The PDK used here is IHP SG13G2 with a modified .lib file: the timing, capacitance and power values were changed, while the .lef, .gds and wire RC files are unchanged. All results below are for the modified .lib, and differ from what the original PDK gives.

## src/rtl/pipeline_seq_ctrl.sv

```systemverilog
// Single-step / free-run sequencer for a 5-stage teaching pipeline.
// Raw buttons are synchronized and debounced, then drive an advance/branch/flush FSM.
module pipeline_seq_ctrl #(
    parameter int DEBOUNCE_CYCLES = 4,
    parameter int RUN_DIV         = 8
) (
    input  logic       clk,
    input  logic       resetN,
    input  logic       btnStep,
    input  logic       btnRun,
    input  logic       btnWRselect,
    input  logic       btnMuxEx,
    input  logic       jmpReq,
    input  logic [3:0] jmpAddr,
    input  logic       zeroAlu,
    output logic [4:0] stageEn,
    output logic       flush,
    output logic       pcLoad,
    output logic [3:0] pcLoadAddr,
    output logic       wrSelect,
    output logic       muxExSel,
    output logic       runMode,
    output logic [7:0] stepCount
);

    localparam int         NB       = 4;
    localparam logic [7:0] DB_LAST  = 8'(DEBOUNCE_CYCLES - 1);
    localparam logic [7:0] DIV_LAST = 8'(RUN_DIV - 1);

    typedef enum logic [1:0] {IDLE, ADV, RUN, FLUSH} state_t;

    logic [NB-1:0]      btn_raw;
    logic [NB-1:0]      sync0_q, sync0_d, sync1_q, sync1_d;
    logic [NB-1:0]      deb_q, deb_d, deb_prev_q, deb_prev_d;
    logic [NB-1:0][7:0] db_cnt_q, db_cnt_d;
    logic [NB-1:0]      pulse;

    assign btn_raw = {btnMuxEx, btnWRselect, btnRun, btnStep};

    // Counter tracks how long the synchronized sample has disagreed with the accepted level.
    always_comb begin
        sync0_d    = btn_raw;
        sync1_d    = sync0_q;
        deb_prev_d = deb_q;
        deb_d      = deb_q;
        db_cnt_d   = '0;
        for (int i = 0; i < NB; i++) begin
            if (sync1_q[i] != deb_q[i]) begin
                if (db_cnt_q[i] == DB_LAST) begin
                    deb_d[i] = sync1_q[i];
                end else begin
                    db_cnt_d[i] = db_cnt_q[i] + 8'd1;
                end
            end
        end
    end

    assign pulse = deb_q & ~deb_prev_q;

    always_ff @(posedge clk) begin
        if (!resetN) begin
            sync0_q    <= '0;
            sync1_q    <= '0;
            deb_q      <= '0;
            deb_prev_q <= '0;
            db_cnt_q   <= '0;
        end else begin
            sync0_q    <= sync0_d;
            sync1_q    <= sync1_d;
            deb_q      <= deb_d;
            deb_prev_q <= deb_prev_d;
            db_cnt_q   <= db_cnt_d;
        end
    end

    state_t     state_q, state_d;
    logic [4:0] stage_en_q, stage_en_d;
    logic       flush_q, flush_d;
    logic       pc_load_q, pc_load_d;
    logic [3:0] pc_load_addr_q, pc_load_addr_d;
    logic       wr_select_q, wr_select_d;
    logic       mux_ex_sel_q, mux_ex_sel_d;
    logic       run_mode_q, run_mode_d;
    logic [7:0] step_count_q, step_count_d;
    logic [7:0] div_q, div_d;
    logic       advance;
    logic       step_p, run_p;

    assign step_p = pulse[0];
    assign run_p  = pulse[1];

    // Outputs are computed one cycle ahead so the ADV state coincides with stageEn high;
    // the branch decision is taken together with the advance so pcLoad lands in the same cycle.
    always_comb begin
        state_d        = state_q;
        stage_en_d     = '0;
        flush_d        = 1'b0;
        pc_load_d      = 1'b0;
        pc_load_addr_d = pc_load_addr_q;
        wr_select_d    = wr_select_q ^ pulse[2];
        mux_ex_sel_d   = mux_ex_sel_q ^ pulse[3];
        run_mode_d     = run_mode_q;
        step_count_d   = step_count_q;
        div_d          = div_q;
        advance        = 1'b0;

        case (state_q)
            IDLE: begin
                if (run_p) begin
                    state_d    = RUN;
                    run_mode_d = 1'b1;
                    div_d      = '0;
                end else if (step_p) begin
                    advance = 1'b1;
                end
            end
            RUN: begin
                if (run_p) begin
                    state_d    = IDLE;
                    run_mode_d = 1'b0;
                    div_d      = '0;
                end else if (div_q == DIV_LAST) begin
                    advance = 1'b1;
                    div_d   = '0;
                end else begin
                    div_d = div_q + 8'd1;
                end
            end
            ADV: begin
                if (run_p) begin
                    run_mode_d = 1'b0;
                    div_d      = '0;
                end else if (run_mode_q) begin
                    div_d = div_q + 8'd1;
                end
                if (pc_load_q) begin
                    state_d = FLUSH;
                    flush_d = 1'b1;
                end else begin
                    state_d = run_mode_d ? RUN : IDLE;
                end
            end
            FLUSH: begin
                if (run_p) begin
                    run_mode_d = 1'b0;
                end
                div_d   = '0;
                state_d = run_mode_d ? RUN : IDLE;
            end
            default: state_d = IDLE;
        endcase

        if (advance) begin
            state_d      = ADV;
            stage_en_d   = 5'b11111;
            step_count_d = step_count_q + 8'd1;
            if (jmpReq && zeroAlu) begin
                pc_load_d      = 1'b1;
                pc_load_addr_d = jmpAddr;
            end
        end
    end

    always_ff @(posedge clk) begin
        if (!resetN) begin
            state_q        <= IDLE;
            stage_en_q     <= '0;
            flush_q        <= 1'b0;
            pc_load_q      <= 1'b0;
            pc_load_addr_q <= '0;
            wr_select_q    <= 1'b0;
            mux_ex_sel_q   <= 1'b0;
            run_mode_q     <= 1'b0;
            step_count_q   <= '0;
            div_q          <= '0;
        end else begin
            state_q        <= state_d;
            stage_en_q     <= stage_en_d;
            flush_q        <= flush_d;
            pc_load_q      <= pc_load_d;
            pc_load_addr_q <= pc_load_addr_d;
            wr_select_q    <= wr_select_d;
            mux_ex_sel_q   <= mux_ex_sel_d;
            run_mode_q     <= run_mode_d;
            step_count_q   <= step_count_d;
            div_q          <= div_d;
        end
    end

    assign stageEn    = stage_en_q;
    assign flush      = flush_q;
    assign pcLoad     = pc_load_q;
    assign pcLoadAddr = pc_load_addr_q;
    assign wrSelect   = wr_select_q;
    assign muxExSel   = mux_ex_sel_q;
    assign runMode    = run_mode_q;
    assign stepCount  = step_count_q;

endmodule

```

## config.mk

```make
export PLATFORM = ihp-sg13g2
export DESIGN_NAME = pipeline_seq_ctrl
export DESIGN_NICKNAME = d
export VERILOG_FILES = /design/src/rtl/pipeline_seq_ctrl.sv
export SDC_FILE = /design/constraint.sdc
export NUM_CORES = 1
export LEC_CHECK = 0
export BUFFER_PORTS_ARGS = -buffer_cell sg13g2_buf_4
export CORE_UTILIZATION = 25
export DETAILED_ROUTE_END_ITERATION = 10
export LIB_FILES = /design/modified/sg13g2_stdcell_typ_1p20V_25C.lib
export PLACE_DENSITY_LB_ADDON = 0.05
export REMOVE_ABC_BUFFERS = 1
export SYNTH_ARGS = -nofsm -noshare
export SYNTH_HDL_FRONTEND = slang
export SYNTH_SLANG_ARGS = --single-unit
```

## constraint.sdc

```tcl
create_clock -name clk -period 1.2 [get_ports clk]
set_clock_uncertainty 0.05 [all_clocks]
set_input_delay 0.06 -clock clk [delete_from_list [all_inputs] [get_ports clk]]
set_output_delay 0.06 -clock clk [all_outputs]
set_load 0.01 [all_outputs]
```

## ihp-sg13g2_excerpts/config.mk

```make
# From ihp-sg13g2/config.mk (excerpt)
# The design's config.mk overrides what is set with ?=.
export DONT_USE_CELLS += \
sg13g2_lgcp_1 \
sg13g2_sighold \
sg13g2_slgcp_1 \
sg13g2_dfrbp_2
export MIN_ROUTING_LAYER    ?= Metal2
export MAX_ROUTING_LAYER    ?= Metal5
```

## ihp-sg13g2_excerpts/tech.lef

```lef
# From ihp-sg13g2/lef/sg13g2_tech.lef (excerpt)
LAYER Metal2
  TYPE ROUTING ;
  DIRECTION VERTICAL ;
  PITCH 0.48 ;
  WIDTH 0.20 ;
END Metal2
LAYER Metal3
  TYPE ROUTING ;
  DIRECTION HORIZONTAL ;
  PITCH 0.42 ;
  WIDTH 0.20 ;
END Metal3
LAYER Metal4
  TYPE ROUTING ;
  DIRECTION VERTICAL ;
  PITCH 0.48 ;
  WIDTH 0.20 ;
END Metal4
LAYER Metal5
  TYPE ROUTING ;
  DIRECTION HORIZONTAL ;
  PITCH 0.42 ;
  WIDTH 0.20 ;
END Metal5
# From ihp-sg13g2/lef/sg13g2_stdcell.lef (excerpt)
SITE CoreSite
  CLASS CORE ;
  SIZE 0.48 BY 3.78 ;
END CoreSite
```

## ihp-sg13g2_excerpts/setRC.tcl

```tcl
# From ihp-sg13g2/setRC.tcl (excerpt)
# kohm/um and pF/um, for estimates until the routed wires are extracted.
set_layer_rc -layer Metal2 -resistance 2.53519E-03 -capacitance 1.69121E-04
set_layer_rc -layer Metal3 -resistance 1.54329E-03 -capacitance 1.82832E-04
set_layer_rc -layer Metal4 -resistance 6.31424E-04 -capacitance 1.66454E-04
set_layer_rc -layer Metal5 -resistance 6.84051E-04 -capacitance 8.57431E-05
set_wire_rc -signal -resistance 2.07259E-03 -capacitance 1.73072E-04
set_wire_rc -clock -resistance 2.48603E-03 -capacitance 1.44812E-04
```

## ihp-sg13g2_excerpts/modified/cells.lib

```liberty
/* Modified .lib (not the original IHP SG13G2 values) */
/* An excerpt, not the whole library; the values are the modified ones that the flow read. It holds,
   for a selection of cell families, the type with the most instances after synthesis of the first
   run. It also covers part of the worst setup path after layout of the first run. Delay tables are
   given for some arcs of that path, cut to the rows and columns near its slews and loads. Further
   tables are examples, with their first few index points only. Other cells, attributes and tables
   are omitted. */
/* /design/modified/sg13g2_stdcell_typ_1p20V_25C.lib (modified) */
library (sg13g2_stdcell_typ_1p20V_25C) {
  delay_model : table_lookup;
  capacitive_load_unit (1,pf);
  leakage_power_unit : "1pW";
  time_unit : "1ns";
  voltage_unit : "1V";
  nom_voltage : 1.2;
  power_lut_template (POWER_7x7ds1) {
    variable_1 : input_transition_time;
    variable_2 : total_output_net_capacitance;
  }
  lu_table_template (TIMING_DELAY_7x7ds1) {
    variable_1 : input_net_transition;
    variable_2 : total_output_net_capacitance;
  }
  power_lut_template (passive_POWER_7x1ds1) {
    variable_1 : input_transition_time;
  }
  cell (sg13g2_a21oi_1) {
    area : 9.072;
    cell_leakage_power : 72.1205;
    pin (Y) {
      direction : "output";
      function : "!((A1*A2)+B1)";
      timing () {
        related_pin : "A2";
        timing_sense : negative_unate;
        timing_type : combinational;
        cell_rise (TIMING_DELAY_7x7ds1) {
          index_1 ("0.0186, 0.0966");
          index_2 ("0.001, 0.0234, 0.039");
          values ( \
            "0.0472531, 0.160348, 0.238046", \
            "0.0714871, 0.188888, 0.266707" \
          );
        }
      }
    }
    pin (A1) {
      direction : "input";
      capacitance : 0.00286322;
    }
    pin (A2) {
      direction : "input";
      capacitance : 0.00289702;
    }
    pin (B1) {
      direction : "input";
      capacitance : 0.00273438;
    }
  }
  cell (sg13g2_and2_1) {
    area : 9.072;
    cell_leakage_power : 67.4289;
    pin (X) {
      direction : "output";
      function : "(A*B)";
    }
    pin (A) {
      direction : "input";
      capacitance : 0.00185607;
    }
    pin (B) {
      direction : "input";
      capacitance : 0.00185137;
    }
  }
  cell (sg13g2_and4_1) {
    area : 14.5152;
    pin (X) {
      direction : "output";
      function : "(A*B*C*D)";
      timing () {
        related_pin : "A";
        timing_sense : positive_unate;
        timing_type : combinational;
        cell_rise (TIMING_DELAY_7x7ds1) {
          index_1 ("0.0186, 0.0966, 0.174");
          index_2 ("0.001, 0.0234");
          values ( \
            "0.129713, 0.224181", \
            "0.164, 0.259251", \
            "0.192004, 0.2883" \
          );
        }
      }
    }
    pin (A) {
      direction : "input";
      capacitance : 0.00172993;
    }
    pin (B) {
      direction : "input";
      capacitance : 0.00182193;
    }
    pin (C) {
      direction : "input";
      capacitance : 0.00181857;
    }
    pin (D) {
      direction : "input";
      capacitance : 0.00182438;
    }
  }
  cell (sg13g2_buf_1) {
    area : 7.2576;
    cell_leakage_power : 37.5078;
    pin (X) {
      direction : "output";
      function : "A";
    }
    pin (A) {
      direction : "input";
      capacitance : 0.00149384;
    }
  }
  cell (sg13g2_buf_2) {
    area : 9.072;
    pin (X) {
      direction : "output";
      function : "A";
      timing () {
        related_pin : "A";
        timing_sense : positive_unate;
        timing_type : combinational;
        cell_fall (TIMING_DELAY_7x7ds1) {
          index_1 ("0.0186, 0.0966");
          index_2 ("0.001, 0.0468");
          values ( \
            "0.0598267, 0.120117", \
            "0.0953821, 0.156946" \
          );
        }
      }
    }
    pin (A) {
      direction : "input";
      capacitance : 0.00172871;
    }
  }
  cell (sg13g2_dfrbpq_1) {
    area : 48.9888;
    cell_leakage_power : 224.627;
    pin (Q) {
      direction : "output";
      function : "IQ";
      timing () {
        related_pin : "CLK";
        timing_sense : non_unate;
        timing_type : rising_edge;
        cell_rise (TIMING_DELAY_7x7ds1) {
          index_1 ("0.0186, 0.0966");
          index_2 ("0.001, 0.0234, 0.039");
          values ( \
            "0.184448, 0.261436, 0.312549", \
            "0.228782, 0.306448, 0.357698" \
          );
        }
      }
    }
    pin (CLK) {
      direction : "input";
      capacitance : 0.00229883;
      internal_power () {
        rise_power (passive_POWER_7x1ds1) {
          index_1 ("0.0186, 0.0966, 0.174");
          values ( \
            "0.00916884, 0.00884821, 0.00887013" \
          );
        }
      }
    }
    pin (D) {
      direction : "input";
      capacitance : 0.00117828;
    }
    pin (RESET_B) {
      direction : "input";
      capacitance : 0.00422193;
    }
    ff (IQ,IQN) {
      clear : "RESET_B'";
      clocked_on : "CLK";
      next_state : "D";
    }
  }
  cell (sg13g2_inv_1) {
    area : 5.4432;
    cell_leakage_power : 30.8716;
    pin (Y) {
      direction : "output";
      function : "!(A)";
      timing () {
        related_pin : "A";
        timing_sense : negative_unate;
        timing_type : combinational;
        cell_rise (TIMING_DELAY_7x7ds1) {
          index_1 ("0.0186, 0.0966, 0.174");
          index_2 ("0.001, 0.0234");
          values ( \
            "0.0172743, 0.0713134", \
            "0.0334601, 0.106998", \
            "0.0415458, 0.135265" \
          );
        }
      }
    }
    pin (A) {
      direction : "input";
      capacitance : 0.00278143;
    }
  }
  cell (sg13g2_mux2_1) {
    area : 18.144;
    cell_leakage_power : 123.169;
    pin (X) {
      direction : "output";
      function : "(!S*A0)+(S*A1)";
      timing () {
        related_pin : "A0";
        timing_sense : positive_unate;
        timing_type : combinational;
        cell_rise (TIMING_DELAY_7x7ds1) {
          index_1 ("0.0186, 0.0966, 0.174");
          index_2 ("0.001, 0.0234");
          values ( \
            "0.099536, 0.188509", \
            "0.144279, 0.233672", \
            "0.174726, 0.265244" \
          );
        }
      }
    }
    pin (A0) {
      direction : "input";
      capacitance : 0.00183516;
    }
    pin (A1) {
      direction : "input";
      capacitance : 0.00190384;
    }
    pin (S) {
      direction : "input";
      capacitance : 0.0033332;
    }
  }
  cell (sg13g2_nand3_1) {
    area : 9.072;
    cell_leakage_power : 36.6176;
    pin (Y) {
      direction : "output";
      function : "!(A*B*C)";
      timing () {
        related_pin : "A";
        timing_sense : negative_unate;
        timing_type : combinational;
        cell_rise (TIMING_DELAY_7x7ds1) {
          index_1 ("0.0186, 0.0966, 0.174");
          index_2 ("0.001, 0.0234");
          values ( \
            "0.0210073, 0.0732975", \
            "0.0404212, 0.108542", \
            "0.0500548, 0.136549" \
          );
        }
      }
    }
    pin (A) {
      direction : "input";
      capacitance : 0.00204464;
    }
    pin (B) {
      direction : "input";
      capacitance : 0.00213674;
    }
    pin (C) {
      direction : "input";
      capacitance : 0.00211521;
    }
  }
  cell (sg13g2_nor2_1) {
    area : 7.2576;
    cell_leakage_power : 32.3402;
    pin (Y) {
      direction : "output";
      function : "!(A+B)";
      timing () {
        related_pin : "A";
        timing_sense : negative_unate;
        timing_type : combinational;
        cell_rise (TIMING_DELAY_7x7ds1) {
          index_1 ("0.0186, 0.0966");
          index_2 ("0.001, 0.0234");
          values ( \
            "0.0369142, 0.152167", \
            "0.0577373, 0.179555" \
          );
        }
      }
      internal_power () {
        related_pin : "B";
        rise_power (POWER_7x7ds1) {
          index_1 ("0.0186, 0.0966, 0.174");
          index_2 ("0.001, 0.0234");
          values ( \
            "0.00182498, 0.00216632", \
            "0.00175682, 0.00195938", \
            "0.00188272, 0.00194131" \
          );
        }
      }
    }
    pin (A) {
      direction : "input";
      capacitance : 0.00203726;
    }
    pin (B) {
      direction : "input";
      capacitance : 0.00195577;
    }
  }
  cell (sg13g2_o21ai_1) {
    area : 9.072;
    cell_leakage_power : 43.0576;
    pin (Y) {
      direction : "output";
      function : "!((A1+A2)*B1)";
      timing () {
        related_pin : "A2";
        timing_sense : negative_unate;
        timing_type : combinational;
        cell_fall (TIMING_DELAY_7x7ds1) {
          index_1 ("0.0186, 0.0966, 0.174");
          index_2 ("0.001, 0.0234");
          values ( \
            "0.0389292, 0.132336", \
            "0.0619399, 0.167054", \
            "0.0745186, 0.195675" \
          );
        }
      }
    }
    pin (A1) {
      direction : "input";
      capacitance : 0.00337155;
    }
    pin (A2) {
      direction : "input";
      capacitance : 0.0033406;
    }
    pin (B1) {
      direction : "input";
      capacitance : 0.00320963;
    }
  }
  cell (sg13g2_or3_1) {
    area : 12.7008;
    cell_leakage_power : 81.6884;
    pin (X) {
      direction : "output";
      function : "(A+B+C)";
      timing () {
        related_pin : "B";
        timing_sense : positive_unate;
        timing_type : combinational;
        cell_fall (TIMING_DELAY_7x7ds1) {
          index_1 ("0.0186, 0.0966, 0.174");
          index_2 ("0.001, 0.0234");
          values ( \
            "0.142199, 0.225434", \
            "0.173462, 0.256995", \
            "0.196658, 0.281947" \
          );
        }
      }
    }
    pin (A) {
      direction : "input";
      capacitance : 0.00236075;
    }
    pin (B) {
      direction : "input";
      capacitance : 0.00230014;
    }
    pin (C) {
      direction : "input";
      capacitance : 0.0021868;
    }
  }
  cell (sg13g2_tiehi) {
    area : 7.2576;
    cell_leakage_power : 41.2269;
    pin (L_HI) {
      direction : "output";
      function : "1";
    }
  }
  cell (sg13g2_xnor2_1) {
    area : 14.5152;
    cell_leakage_power : 126.599;
    pin (Y) {
      direction : "output";
      function : "!(A^B)";
      timing () {
        related_pin : "A";
        timing_sense : non_unate;
        timing_type : combinational;
        cell_rise (TIMING_DELAY_7x7ds1) {
          index_1 ("0.0186, 0.0966");
          index_2 ("0.001, 0.0234, 0.039");
          values ( \
            "0.0489565, 0.167773, 0.248712", \
            "0.073744, 0.196725, 0.277991" \
          );
        }
      }
      internal_power () {
        related_pin : "B";
        rise_power (POWER_7x7ds1) {
          index_1 ("0.0186, 0.0966, 0.174");
          index_2 ("0.001, 0.0234, 0.039");
          values ( \
            "0.00954559, 0.00950592, 0.00928936", \
            "0.00914096, 0.00933014, 0.00928417", \
            "0.00914766, 0.00934687, 0.00928088" \
          );
        }
      }
    }
    pin (A) {
      direction : "input";
      capacitance : 0.00371038;
    }
    pin (B) {
      direction : "input";
      capacitance : 0.00335828;
    }
  }
}
```

# results with the modified .lib
* Use of the excerpt's cells after synthesis of the first run
Instances and area:
- dfrbpq_1 | count 76, area 3723.1 um2
- nor2_1 | count 56, area 406.4 um2
- xnor2_1 | count 22, area 319.3 um2
- and2_1 | count 21, area 190.5 um2
- nand3_1 | count 19, area 172.4 um2
- a21oi_1 | count 15, area 136.1 um2
- o21ai_1 | count 15, area 136.1 um2
- buf_1 | count 13, area 94.3 um2
- inv_1 | count 11, area 59.9 um2
- or3_1 | count 6, area 76.2 um2
- mux2_1 | count 4, area 72.6 um2
- and4_1 | count 1, area 14.5 um2
- buf_2 | count 1, area 9.1 um2
- tiehi | count 1, area 7.3 um2
- types not in the excerpt (13) | count 78, area 854.5 um2
- total | count 339, area 6272.3 um2

* Slew, load and delay along the final worst setup path of the first run
Loads are pin plus wire capacitance. Wire resistance can move a delay away from a plain table lookup.
Launch: kind reg-to-reg, launch clock arrival 0.2392 ns
Arc by arc:
- dfrbpq_1 | timing arc CLK -> Q, edge in and out rise -> rise, input wire delay 0.0000 ns, input slew 0.0240 ns, fanout 2, output load 0.0044 pF, arc delay 0.1991 ns, arrival at the output 0.4383 ns
- and3_1 | timing arc C -> X, edge in and out rise -> rise, input wire delay 0.0000 ns, input slew 0.0345 ns, fanout 2, output load 0.0067 pF, arc delay 0.1460 ns, arrival at the output 0.5844 ns
- and4_1 | timing arc A -> X, edge in and out rise -> rise, input wire delay 0.0001 ns, input slew 0.0512 ns, fanout 3, output load 0.0154 pF, arc delay 0.2050 ns, arrival at the output 0.7896 ns
- o21ai_1 | timing arc A2 -> Y, edge in and out rise -> fall, input wire delay 0.0002 ns, input slew 0.0974 ns, fanout 1, output load 0.0034 pF, arc delay 0.0736 ns, arrival at the output 0.8633 ns
- buf_2 | timing arc A -> X, edge in and out fall -> fall, input wire delay 0.0000 ns, input slew 0.0481 ns, fanout 6, output load 0.0211 pF, arc delay 0.0996 ns, arrival at the output 0.9630 ns
- or3_1 | timing arc B -> X, edge in and out fall -> fall, input wire delay 0.0004 ns, input slew 0.0437 ns, fanout 1, output load 0.0042 pF, arc delay 0.1643 ns, arrival at the output 1.1277 ns
- a21oi_1 | timing arc A2 -> Y, edge in and out fall -> rise, input wire delay 0.0000 ns, input slew 0.0416 ns, fanout 1, output load 0.0024 pF, arc delay 0.0615 ns, arrival at the output 1.1892 ns
End of the path: arrival time 1.1892 ns, data required time 1.2441 ns, setup slack 0.0548 ns

# results with the modified .lib
==> summary.txt, run 1 <==
Power
  – Max VDD drop: 9.46 mV
  – Pwr dens: 667 mW/mm2
  – Power consumption: between 5000 and 6000 uW
  – Leak: approximately 0.71 uW

Route
  – Drt drc: 0
  – TritonRoute pass-1 iters: 5
  – Wl on Metal2: between 5 and 6 mm
  – Metal4 WL: 87 um
  – WL Metal3: 4.46 mm
  – Routed vias: roughly 2500
  – Overall routed net length: approximately 9.9 mm
  – Drt initial violations: 98
  – Routed len/inst: between 15 and 20 um
  – Final ANT Viol Nets: 0
  – Vias per cell: 4.92

Synthesis
  – Syn Inst Count: approximately 340
  – Avg Cell Area, Syn: 18.5 um2
  – Register area share after synthesis: 59.4%
  – Post-Synthesis Cell Area: 0.00627 mm2
  – Largest family of logic cells by synthesized area: simple AND/OR/NAND/NOR gates
  – Top FF cell, synth: dfrbpq_1
  – Ys Warns: 1
  – Share of the synthesized area in the top cell type: 59.4%
  – Area contributors post-synth: dfrbpq_1, nor2_1, xnor2_1
  – Area fraction in compound gates after synthesis: 4.51%
  – Largest area contributor in the netlist: dfrbpq_1
  – Post-synthesis simple-gate area fraction: 21.9%
  – Mux share of post-synthesis cell area: roughly 1.2%
  – Synth Register Bits: 76
  – Unique masters post-synth: 27
  – XOR/XNOR Fraction of Synth Area: 9.95%

Clocking
  – Skew-Pair Late Insertion Delay: around 0.24 ns
  – Worst-path clk slew: 0.02 ns
  – Clk sink count: 76
  – CTS tree: built
  – CTS HTree Levels: 4
  – Root buf cell: buf_8
  – Max Root-Sink Buffers: 2
  – Cts bufs inserted: 17

Global routing
  – Vias in the first global route: approximately 2600
  – Total grt overflow: 0
  – All-Layer GR Usage: 3.95%
  – Maximum number of pins on one net before global-route repair: 17
  – Initial antenna violation count: 0
  – First-pass GRT wire length: 16.2 mm

Run status
  – Failing checks: fanout limit
  – Status: finished, violations left

Timing
  – RSZ-0062 raised after global routing: true
  – Slew margin rel.: just over 90%
  – Final hold violations: 0
  – Peak Freq: 873 MHz
  – Fin crit period: about 1.1 ns
  – Final period util: 95.4%
  – Worst Max-Slew Pin Slew: 0.235 ns
  – Endpoints failing setup: 0
  – Max-fanout violation count: 1
  – Setup slack after layout: 0.0548 ns
  – Slew Viols, Final: 0
  – Final setup TNS: 0 ns

Floorplanning
  – Starting Density: ~26%
  – Core area: 0.0245 mm2
  – Die ar.: 0.0374 mm2
  – Rows: 41
  – Ports: 34
  – Die height: 193 um
  – Die Span X: roughly 190 um
  – Tap Count: 0

Placed design
  – Dpl cell area: 0.00740 mm2
  – Dpl ws: -0.0205 ns
  – GP Congestion: 0.468
  – HPWL after detailed placement: ~7.4 mm
  – # port buffers: 33

Worst setup path
  – CP max stage cell: and4_1
  – Crit-path cells: and3_1 > and4_1 > o21ai_1 > buf_2 > or3_1 > a21oi_1
  – Reg-to-reg endpoint: stepCount[2]
  – Reg2Reg Depth: 6
  – Delay-heaviest family, CP: simple AND/OR/NAND/NOR gates
  – Crit Path Class: reg -> reg
  – Crit. path cell count: 6
  – Peak per-stage delay on the critical path: between 0.2 and 0.25 ns
  – Crit start category: flop
  – Crit path from: div_q[2]
  – Nature of the critical path endpoint: flop
  – CP Data Required Time: 1.24 ns
  – Worst Setup EP: stepCount[2]
  – Reg-to-reg startpoint: div_q[2]
  – CP Buf/Inv Count: 1
  – R2R setup slack: 0.05 ns
  – CP arrival: 1.19 ns
  – Critical Path Fanout Max: 6

Min path
  – Worst min-delay path category: in -> reg

Final layout
  – Fin util: 34.7%
  – Share of cells above drive strength 1: 12.4%
  – Final nets: 512
  – P&R area growth vs syn: 35.3%
  – Final instance area: approximately 0.0085 mm2
  – N_diodes: 0

Job
  – Max-cap viol count: 0
[per-layer routing]
layer   share of wire [%]  global-route usage (%)
Metal2                 54                    9.49
Metal3                 45                    6.59
Metal4               0.88                       0
Metal5                  0                       0
[repair_timing]
action,4_1_cts,5_1_grt
endpoints found under the setup margin,12,17
hold buffers,12,0
gates resized for setup,1,7
endpoints found under the hold margin,9,0
pin swaps,3,8
setup buffers,3,2
[worst min-delay path by stage]
stage | start | end | slack (ns) | depth (start not counted)
2_1_floorplan | jmpReq | pcLoad | 0.09 | 2
6_report | zeroAlu | pcLoadAddr[1] | 0.14 | 6
5_1_grt | zeroAlu | pcLoadAddr[3] | 0.16 | 6
3_3_place_gp | jmpAddr[0] | pcLoadAddr[0] | 0.18 | 3
3_5_place_dp | jmpReq | pcLoad | 0.18 | 3
4_1_cts | zeroAlu | pcLoadAddr[1] | 0.17 | 6
[synth_stat cells (all sizes together), types with 2 or more instances]
cell type  count
inv           11
xnor2         22
nor2          56
nor4           6
and3           3
and2          21
dfrbpq        76
a21oi         15
o21ai         15
mux2           4
nand4          8
nand3         19
nand2         19
nand3b         2
xor2          21
buf           15
nor2b          4
nor3           5
nand2b         7
or3            6
[flip-flops by register name, summed over array words and instances, names as in the netlist, 2 cells and up]
name	count
db_cnt_q	32
deb_prev_d	4
deb_prev_q	4
div_q	8
pcLoadAddr	4
state_q	2
stepCount	8
sync0_q	4
sync1_q	4
[layout by cell type, fill, tap and decap left out, types with 12 or more instances in the layout]
| cell type | instances |
|---|---|
| and2_1 | 21 |
| xor2_1 | 21 |
| nand3_1 | 19 |
| a21oi_1 | 14 |
| o21ai_1 | 15 |
| buf_16 | 16 |
| buf_4 | 39 |
| buf_1 | 33 |
| dlygate4sd3_1 | 12 |
| dfrbpq_1 | 76 |
| nor2_1 | 55 |
| tiehi | 76 |
| nand2_1 | 19 |
| xnor2_1 | 22 |
[cell type report]
type | count | area (um2)
Fill cell | 1588 | 16000
Sequential cell | 76 | 3720
Multi-Input combinational cell | 236 | 2370
Timing Repair Buffer | 82 | 976
Clock buffer | 21 | 807
Tie cell | 76 | 552
Inverter | 11 | 59.9
[worst min-delay path: stages]
cell and delay (ns):
buf_4 0.05, nand2_1 0.04, nor3_1 0.03, o21ai_1 0.04, buf_4 0.11, o21ai_1 0.06
[power by group]
group / switching, uW / internal (uW)
sequential: 3.65 / 2860
combinational: 50.1 / 49.0
clock: 683 / 2010
[per-stage QoR]
stage / std cells / hold WS, ns
finish: 502 / 0.144
global route: 502 / 0.159
CTS: 500 / 0.169
detailed placement: 464 / 0.180
global placement: 464 / 0.180
floorplan: 399 / 0.0926
[cells by family (layout without fill, tap and decap cells)]
group / count (synthesis) / after routing
AND/OR/NAND/NOR: 158 / 158
multiplexers: 4 / 4
AO/OA/AOI/OAI: 31 / 31
buffers and inverters: 26 / 114
other: 1 / 76
flip-flops: 76 / 76
XOR/XNOR: 43 / 43
Power figures use the tool's default switching activity.
==> run 2: changes to the inputs <==
--- a/config.mk
+++ b/config.mk
@@ -5,6 +5,8 @@
 export SDC_FILE = /design/constraint.sdc
 export NUM_CORES = 1
 export LEC_CHECK = 0
+export ABC_AREA = 1
+export ABC_CLOCK_PERIOD_IN_PS = 1200
 export BUFFER_PORTS_ARGS = -buffer_cell sg13g2_buf_4
 export CORE_UTILIZATION = 25
 export DETAILED_ROUTE_END_ITERATION = 10
# results with the modified .lib
==> summary.txt, run 2 <==
Timing
  – Worst Max-Slew Pin Slew: between 0.2 and 0.25 ns
  – RSZ-0062 raised after global routing: false
  – Final period util: a little under 90%
  – Peak Freq: 949 MHz
  – Slew Viols, Final: 0
  – Fin crit period: approximately 1.1 ns
  – Final setup TNS: 0 ns
  – Final hold violations: 0
  – Slew margin rel.: about nine tenths
  – Endpoints failing setup: 0
  – Setup slack after layout: 0.146 ns
  – Max-fanout violation count: 1

Global routing
  – Vias in the first global route: 2784
  – All-Layer GR Usage: 3.76%
  – Maximum number of pins on one net before global-route repair: 17
  – First-pass GRT wire length: 16.4 mm
  – Total grt overflow: 0
  – Initial antenna violation count: 0

Synthesis
  – Largest area contributor in the netlist: dfrbpq_1
  – Avg Cell Area, Syn: 15.8 um2
  – Top FF cell, synth: dfrbpq_1
  – Post-Synthesis Cell Area: 0.00652 mm2
  – Unique masters post-synth: 27
  – Commonest cells post-synth: dfrbpq_1, inv_1, nor2_1
  – Top-count cell post-synth: dfrbpq_1
  – Syn Inst Count: just over 400
  – Ys Warns: 1
  – Area contributors post-synth: dfrbpq_1, nor2_1, nor3_1
  – Register area share after synthesis: 57.1%
  – Share of the synthesized area in the top cell type: 57.1%
  – Synth Register Bits: 76

Power
  – Sequential Power Share: 50.5%
  – Combinational share of power: 2.1%
  – Max VDD drop: 5.79 mV
  – Sw Share: 13.3%
  – Pwr dens: 673 mW/mm2
  – Leak: 0.758 uW
  – Switching Power: 759 uW
  – Clk pwr share: 47.4%
  – P_int: 4940 uW

Job
  – Max-cap viol count: 0

Run status
  – Status: finished, violations left
  – Failing checks: fanout limit

Route
  – Overall routed net length: 9.75 mm
  – TritonRoute pass-1 iters: 4
  – Drt drc: 0
  – Top Metal Used: Metal5
  – Routed vias: 2636
  – Metal4 WL: approximately 40 um
  – Routed len/inst: 17.8 um
  – Wl on Metal2: 5.39 mm
  – Drt initial violations: 83
  – WL Metal3: roughly 4.3 mm
  – Final ANT Viol Nets: 0
  – Vias per cell: 4.82

Worst setup path
  – Crit start category: flop
  – CP Data Required Time: 1.26 ns
  – Nature of the critical path endpoint: flop
  – Reg2Reg Depth: 8
  – CP arrival: 1.11 ns
  – R2R setup slack: 0.15 ns
  – Critical Path Fanout Max: 8
  – Crit Path Class: reg -> reg

Placed design
  – GP Congestion: 0.492
  – Dpl cells: 515
  – # port buffers: 33
  – HPWL after detailed placement: 7.30 mm
  – Dpl ws: 0.159 ns

Clocking
  – Postcts setup bufs: 0
  – Worst-path clk slew: 0.02 ns
  – Skew-Pair Late Insertion Delay: 0.24 ns
  – Max Root-Sink Buffers: 2
  – Cts bufs inserted: 17
  – Root buf cell: buf_8
  – CTS tree: built
  – Clk sink count: 76
  – CTS HTree Levels: 4
  – PostCTS Resize Cnt: 0

Floorplanning
  – Tap Count: 0
  – Core area: between 0.02 and 0.03 mm2
  – Starting Density: 25.5%
  – Ports: 34
  – Rows: 42
  – Die ar.: roughly 0.039 mm2
  – Die height: roughly 200 um
  – Die Span X: approximately 200 um

Min path
  – Worst min-delay path category: in -> reg
  – Hold Path Depth: 5

Final layout
  – Share of cells above drive strength 1: about 16%
  – P&R area growth vs syn: 29.6%
  – Non-Filler Instances: between 500 and 600
  – N_diodes: 0
  – Commonest cells after routing, fill and taps aside: dfrbpq_1, tiehi, inv_1
  – Max reg flops: 32
  – Most flops, register: db_cnt_q
  – Final nets: 557
## run 2: power by group through the flow
stage / Sequential, uW / Clock (uW) / Combinational, uW
after floorplan: 2900 / 0 / 46.9
after detailed placement: 2900 / 0 / 96.8
after global placement: 2900 / 0 / 96.8
after global routing: 2880 / 2910 / 136
after CTS: 2880 / 2790 / 118
final: 2880 / 2700 / 117
## run 2: worst max-delay path: stages (launching register included)
cell and delay (ns):
dfrbpq_1 0.24, nor2_2 0.04, nor2b_1 0.10, nand3_1 0.09, nand2_2 0.08, buf_1 0.16, nand3b_1 0.10, nand2_1 0.03
nor2_1 0.03
## run 2: kinds of logic after synthesis
logic type             after synthesis  synth area share (%)
AO/OA/AOI/OAI                       26                  3.64
flip-flops                          76                  57.1
buffers and inverters               84                  8.06
other                                1                 0.111
AND/OR/NAND/NOR                    221                  30.0
XOR/XNOR                             5                  1.11
## run 2: area by class of cell
type / count / area, um2
Clock buffer: 21 / 807
Fill cell: 1690 / 17100
Inverter: 70 / 390
Multi-Input combinational cell: 252 / 2270
Sequential cell: 76 / 3720
Tie cell: 76 / 552
Timing Repair Buffer: 52 / 719
## run 2: path summary, 6_finish.rpt
check,start,to
hold / removal,zeroAlu,pcLoadAddr[1]
hold reg to reg,sync0_q[0],sync1_q[0]
setup reg to reg,div_q[3],pcLoadAddr[0]
setup / recovery,div_q[3],pcLoadAddr[0]
## run 2: what timing repair did
action,in CTS,in global routing
endpoints found under the setup margin,0,0
endpoints found under the hold margin,10,0
hold buffers,11,0
## run 2: routing by layer
metal / vias up / global-route usage, %
Metal5: - / 0
Metal3: 20 / 6.50
Metal4: 4 / 0
Metal1: 1545 / -
Metal2: 1067 / 8.77
## run 2: per-stage QoR
step	utilization (%)	hold slack (ns)	power, uW	cell area, um2
global route	33.0	0.0759	5920	8460
global placement	29.2	0.151	3000	7470
CTS	33.0	0.0617	5790	8460
detailed placement	29.2	0.150	3000	7470
finish	33.0	0.0834	5700	8460
floorplan	-	0.0859	2940	6930
==> run 3: changes to the inputs <==
--- a/config.mk
+++ b/config.mk
@@ -7,9 +7,9 @@
 export LEC_CHECK = 0
 export ABC_AREA = 1
 export ABC_CLOCK_PERIOD_IN_PS = 1200
-export BUFFER_PORTS_ARGS = -buffer_cell sg13g2_buf_4
 export CORE_UTILIZATION = 25
 export DETAILED_ROUTE_END_ITERATION = 10
+export DONT_BUFFER_PORTS = 1
 export LIB_FILES = /design/modified/sg13g2_stdcell_typ_1p20V_25C.lib
 export PLACE_DENSITY_LB_ADDON = 0.05
 export REMOVE_ABC_BUFFERS = 1
# results with the modified .lib
==> summary.txt, run 3 (synthesized netlist as in run 2, its figures left out) <==
Route
  – Routed vias: 2564
  – Drt drc: 0
  – Drt initial violations: 76
  – Top Metal Used: Metal4
  – WL Metal3: between 4 and 5 mm
  – Overall routed net length: 10.2 mm
  – Final ANT Viol Nets: 0
  – Vias per cell: 4.84
  – Wl on Metal2: roughly 5.5 mm
  – TritonRoute pass-1 iters: 4
  – Metal4 WL: 15 um
  – Routed len/inst: 19.2 um

Timing
  – Max-fanout violation count: 1
  – Worst Max-Slew Pin Slew: around 0.26 ns
  – Peak Freq: 958 MHz
  – Final setup TNS: 0 ns
  – Final hold violations: 0
  – Endpoints failing setup: 0
  – Slew margin rel.: 89.6%
  – Slew Viols, Final: 0
  – Fin crit period: ~1.0 ns
  – RSZ-0062 raised after global routing: false
  – Final period util: 87.0%

Worst setup path
  – Reg-to-reg startpoint: deb_prev_d[1]
  – Peak per-stage delay on the critical path: 0.36 ns
  – Crit-path cells: nand2_2 > inv_2 > nor2_1 > o21ai_1 > dlygate4sd3_1 > inv_1
  – Reg-to-reg endpoint: runMode
  – CP Data Required Time: 1.26 ns
  – Nature of the critical path endpoint: flop
  – Crit Path Class: reg -> reg
  – CP max stage cell: dlygate4sd3_1
  – R2R setup slack: between 0.15 and 0.2 ns
  – Critical Path Fanout Max: 5
  – CP arrival: between 1 and 1.5 ns
  – Crit start category: flop
  – Reg2Reg Depth: 6

Clocking
  – CTS tree: built
  – Skew-Pair Late Insertion Delay: ~0.24 ns
  – Worst-path clk slew: around 0.020 ns
  – PostCTS Resize Cnt: 0
  – CTS HTree Levels: 4
  – Root buf cell: buf_8
  – Clk sink count: 76
  – Cts bufs inserted: 17
  – Max Root-Sink Buffers: 2

Floorplanning
  – Rows: 42
  – Ports: 34
  – Die height: 197 um
  – Die ar.: 0.0386 mm2
  – Tap Count: 0
  – Core area: 0.0256 mm2
  – Starting Density: 25.5%
  – Die Span X: 197 um

Placed design
  – # port buffers: 0
  – HPWL after detailed placement: 6.97 mm
  – GP Congestion: 0.496

Final layout
  – Commonest cells after routing, fill and taps aside: dfrbpq_1, tiehi, inv_1
  – Max reg flops: 32
  – Share of cells above drive strength 1: between 10% and 20%
  – Fin util: 32.1%
  – Final nets: 540
  – P&R area growth vs syn: 26.0%
  – N_diodes: 0
  – Most flops, register: db_cnt_q

Global routing
  – All-Layer GR Usage: 3.86%
  – Total grt overflow: 0
  – First-pass GRT wire length: between 15 and 20 mm
  – Initial antenna violation count: 0
  – Maximum number of pins on one net before global-route repair: 17
  – Vias in the first global route: 2711

Min path
  – Hold Path Depth: 3
  – Hold Path End: deb_prev_d[2]
  – Worst min-delay path category: in -> reg
  – Worst hold start: resetN

Power
  – Pwr dens: 691 mW/mm2
  – Max VDD drop: approximately 7.3 mV
  – Leak: 0.766 uW

Run status
  – Status: finished, violations left
  – Failing checks: fanout limit

Job
  – Max-cap viol count: 0
==> run 3: critical path: cells and delay by family, from the launching register on <==
family | cells | cell delay, ns
compound gates | 1 | 0.07
buf+inv | 3 | 0.43
flops | 1 | 0.24
simple gates | 2 | 0.12
==> run 3: worst max path at each step <==
stage	startpoint	to	slack (ns)	cells past startpoint
CTS	resetN	db_cnt_q[5]	0.01	3
detailed placement	state_q[1]	stepCount[6]	0.21	8
finish	deb_prev_d[1]	runMode	0.16	6
floorplan	deb_prev_d[1]	stepCount[0]	0.37	8
global route	resetN	db_cnt_q[13]	0.01	4
global placement	state_q[0]	stepCount[0]	0.23	8
==> run 3: repair_timing <==
item / CTS / global route
endpoints found under the setup margin: 0 / 1
hold endpoints to repair: 57 / 0
setup buffers: 0 / 2
hold buffers: 25 / 0
==> run 3: metrics by stage <==
stage               hold WS, ns  total power (uW)  instances  area (um2)  setup slack (ns)
floorplan                0.0859              2940        474        6930             0.366
global placement         0.0909              2960        480        6980             0.225
detailed placement       0.0913              2960        480        6980             0.209
CTS                     0.00721              5760        526        8190            0.0130
global route             0.0491              5890        530        8220            0.0114
finish                   0.0278              5680        530        8220             0.156
==> run 3: routing by layer <==
layer	track usage (%)	vias up
Metal5	0	-
Metal4	0	0
Metal3	6.64	6
Metal2	9.02	1048
Metal1	-	1510
==> run 3: area by class of cell <==
type | count | area, um2
Fill cell | 1707 | 17400
Timing Repair Buffer | 35 | 483
Sequential cell | 76 | 3720
Multi-Input combinational cell | 252 | 2270
Clock buffer | 21 | 807
Tie cell | 76 | 552
Inverter | 70 | 390
==> run 3: power by group <==
group / total, uW / switching [uW] / internal, uW
clock: 2700 / 689 / 2010
combinational: 103 / 54.4 / 48.8
sequential: 2880 / 7.97 / 2870
total: 5680 / 751 / 4930
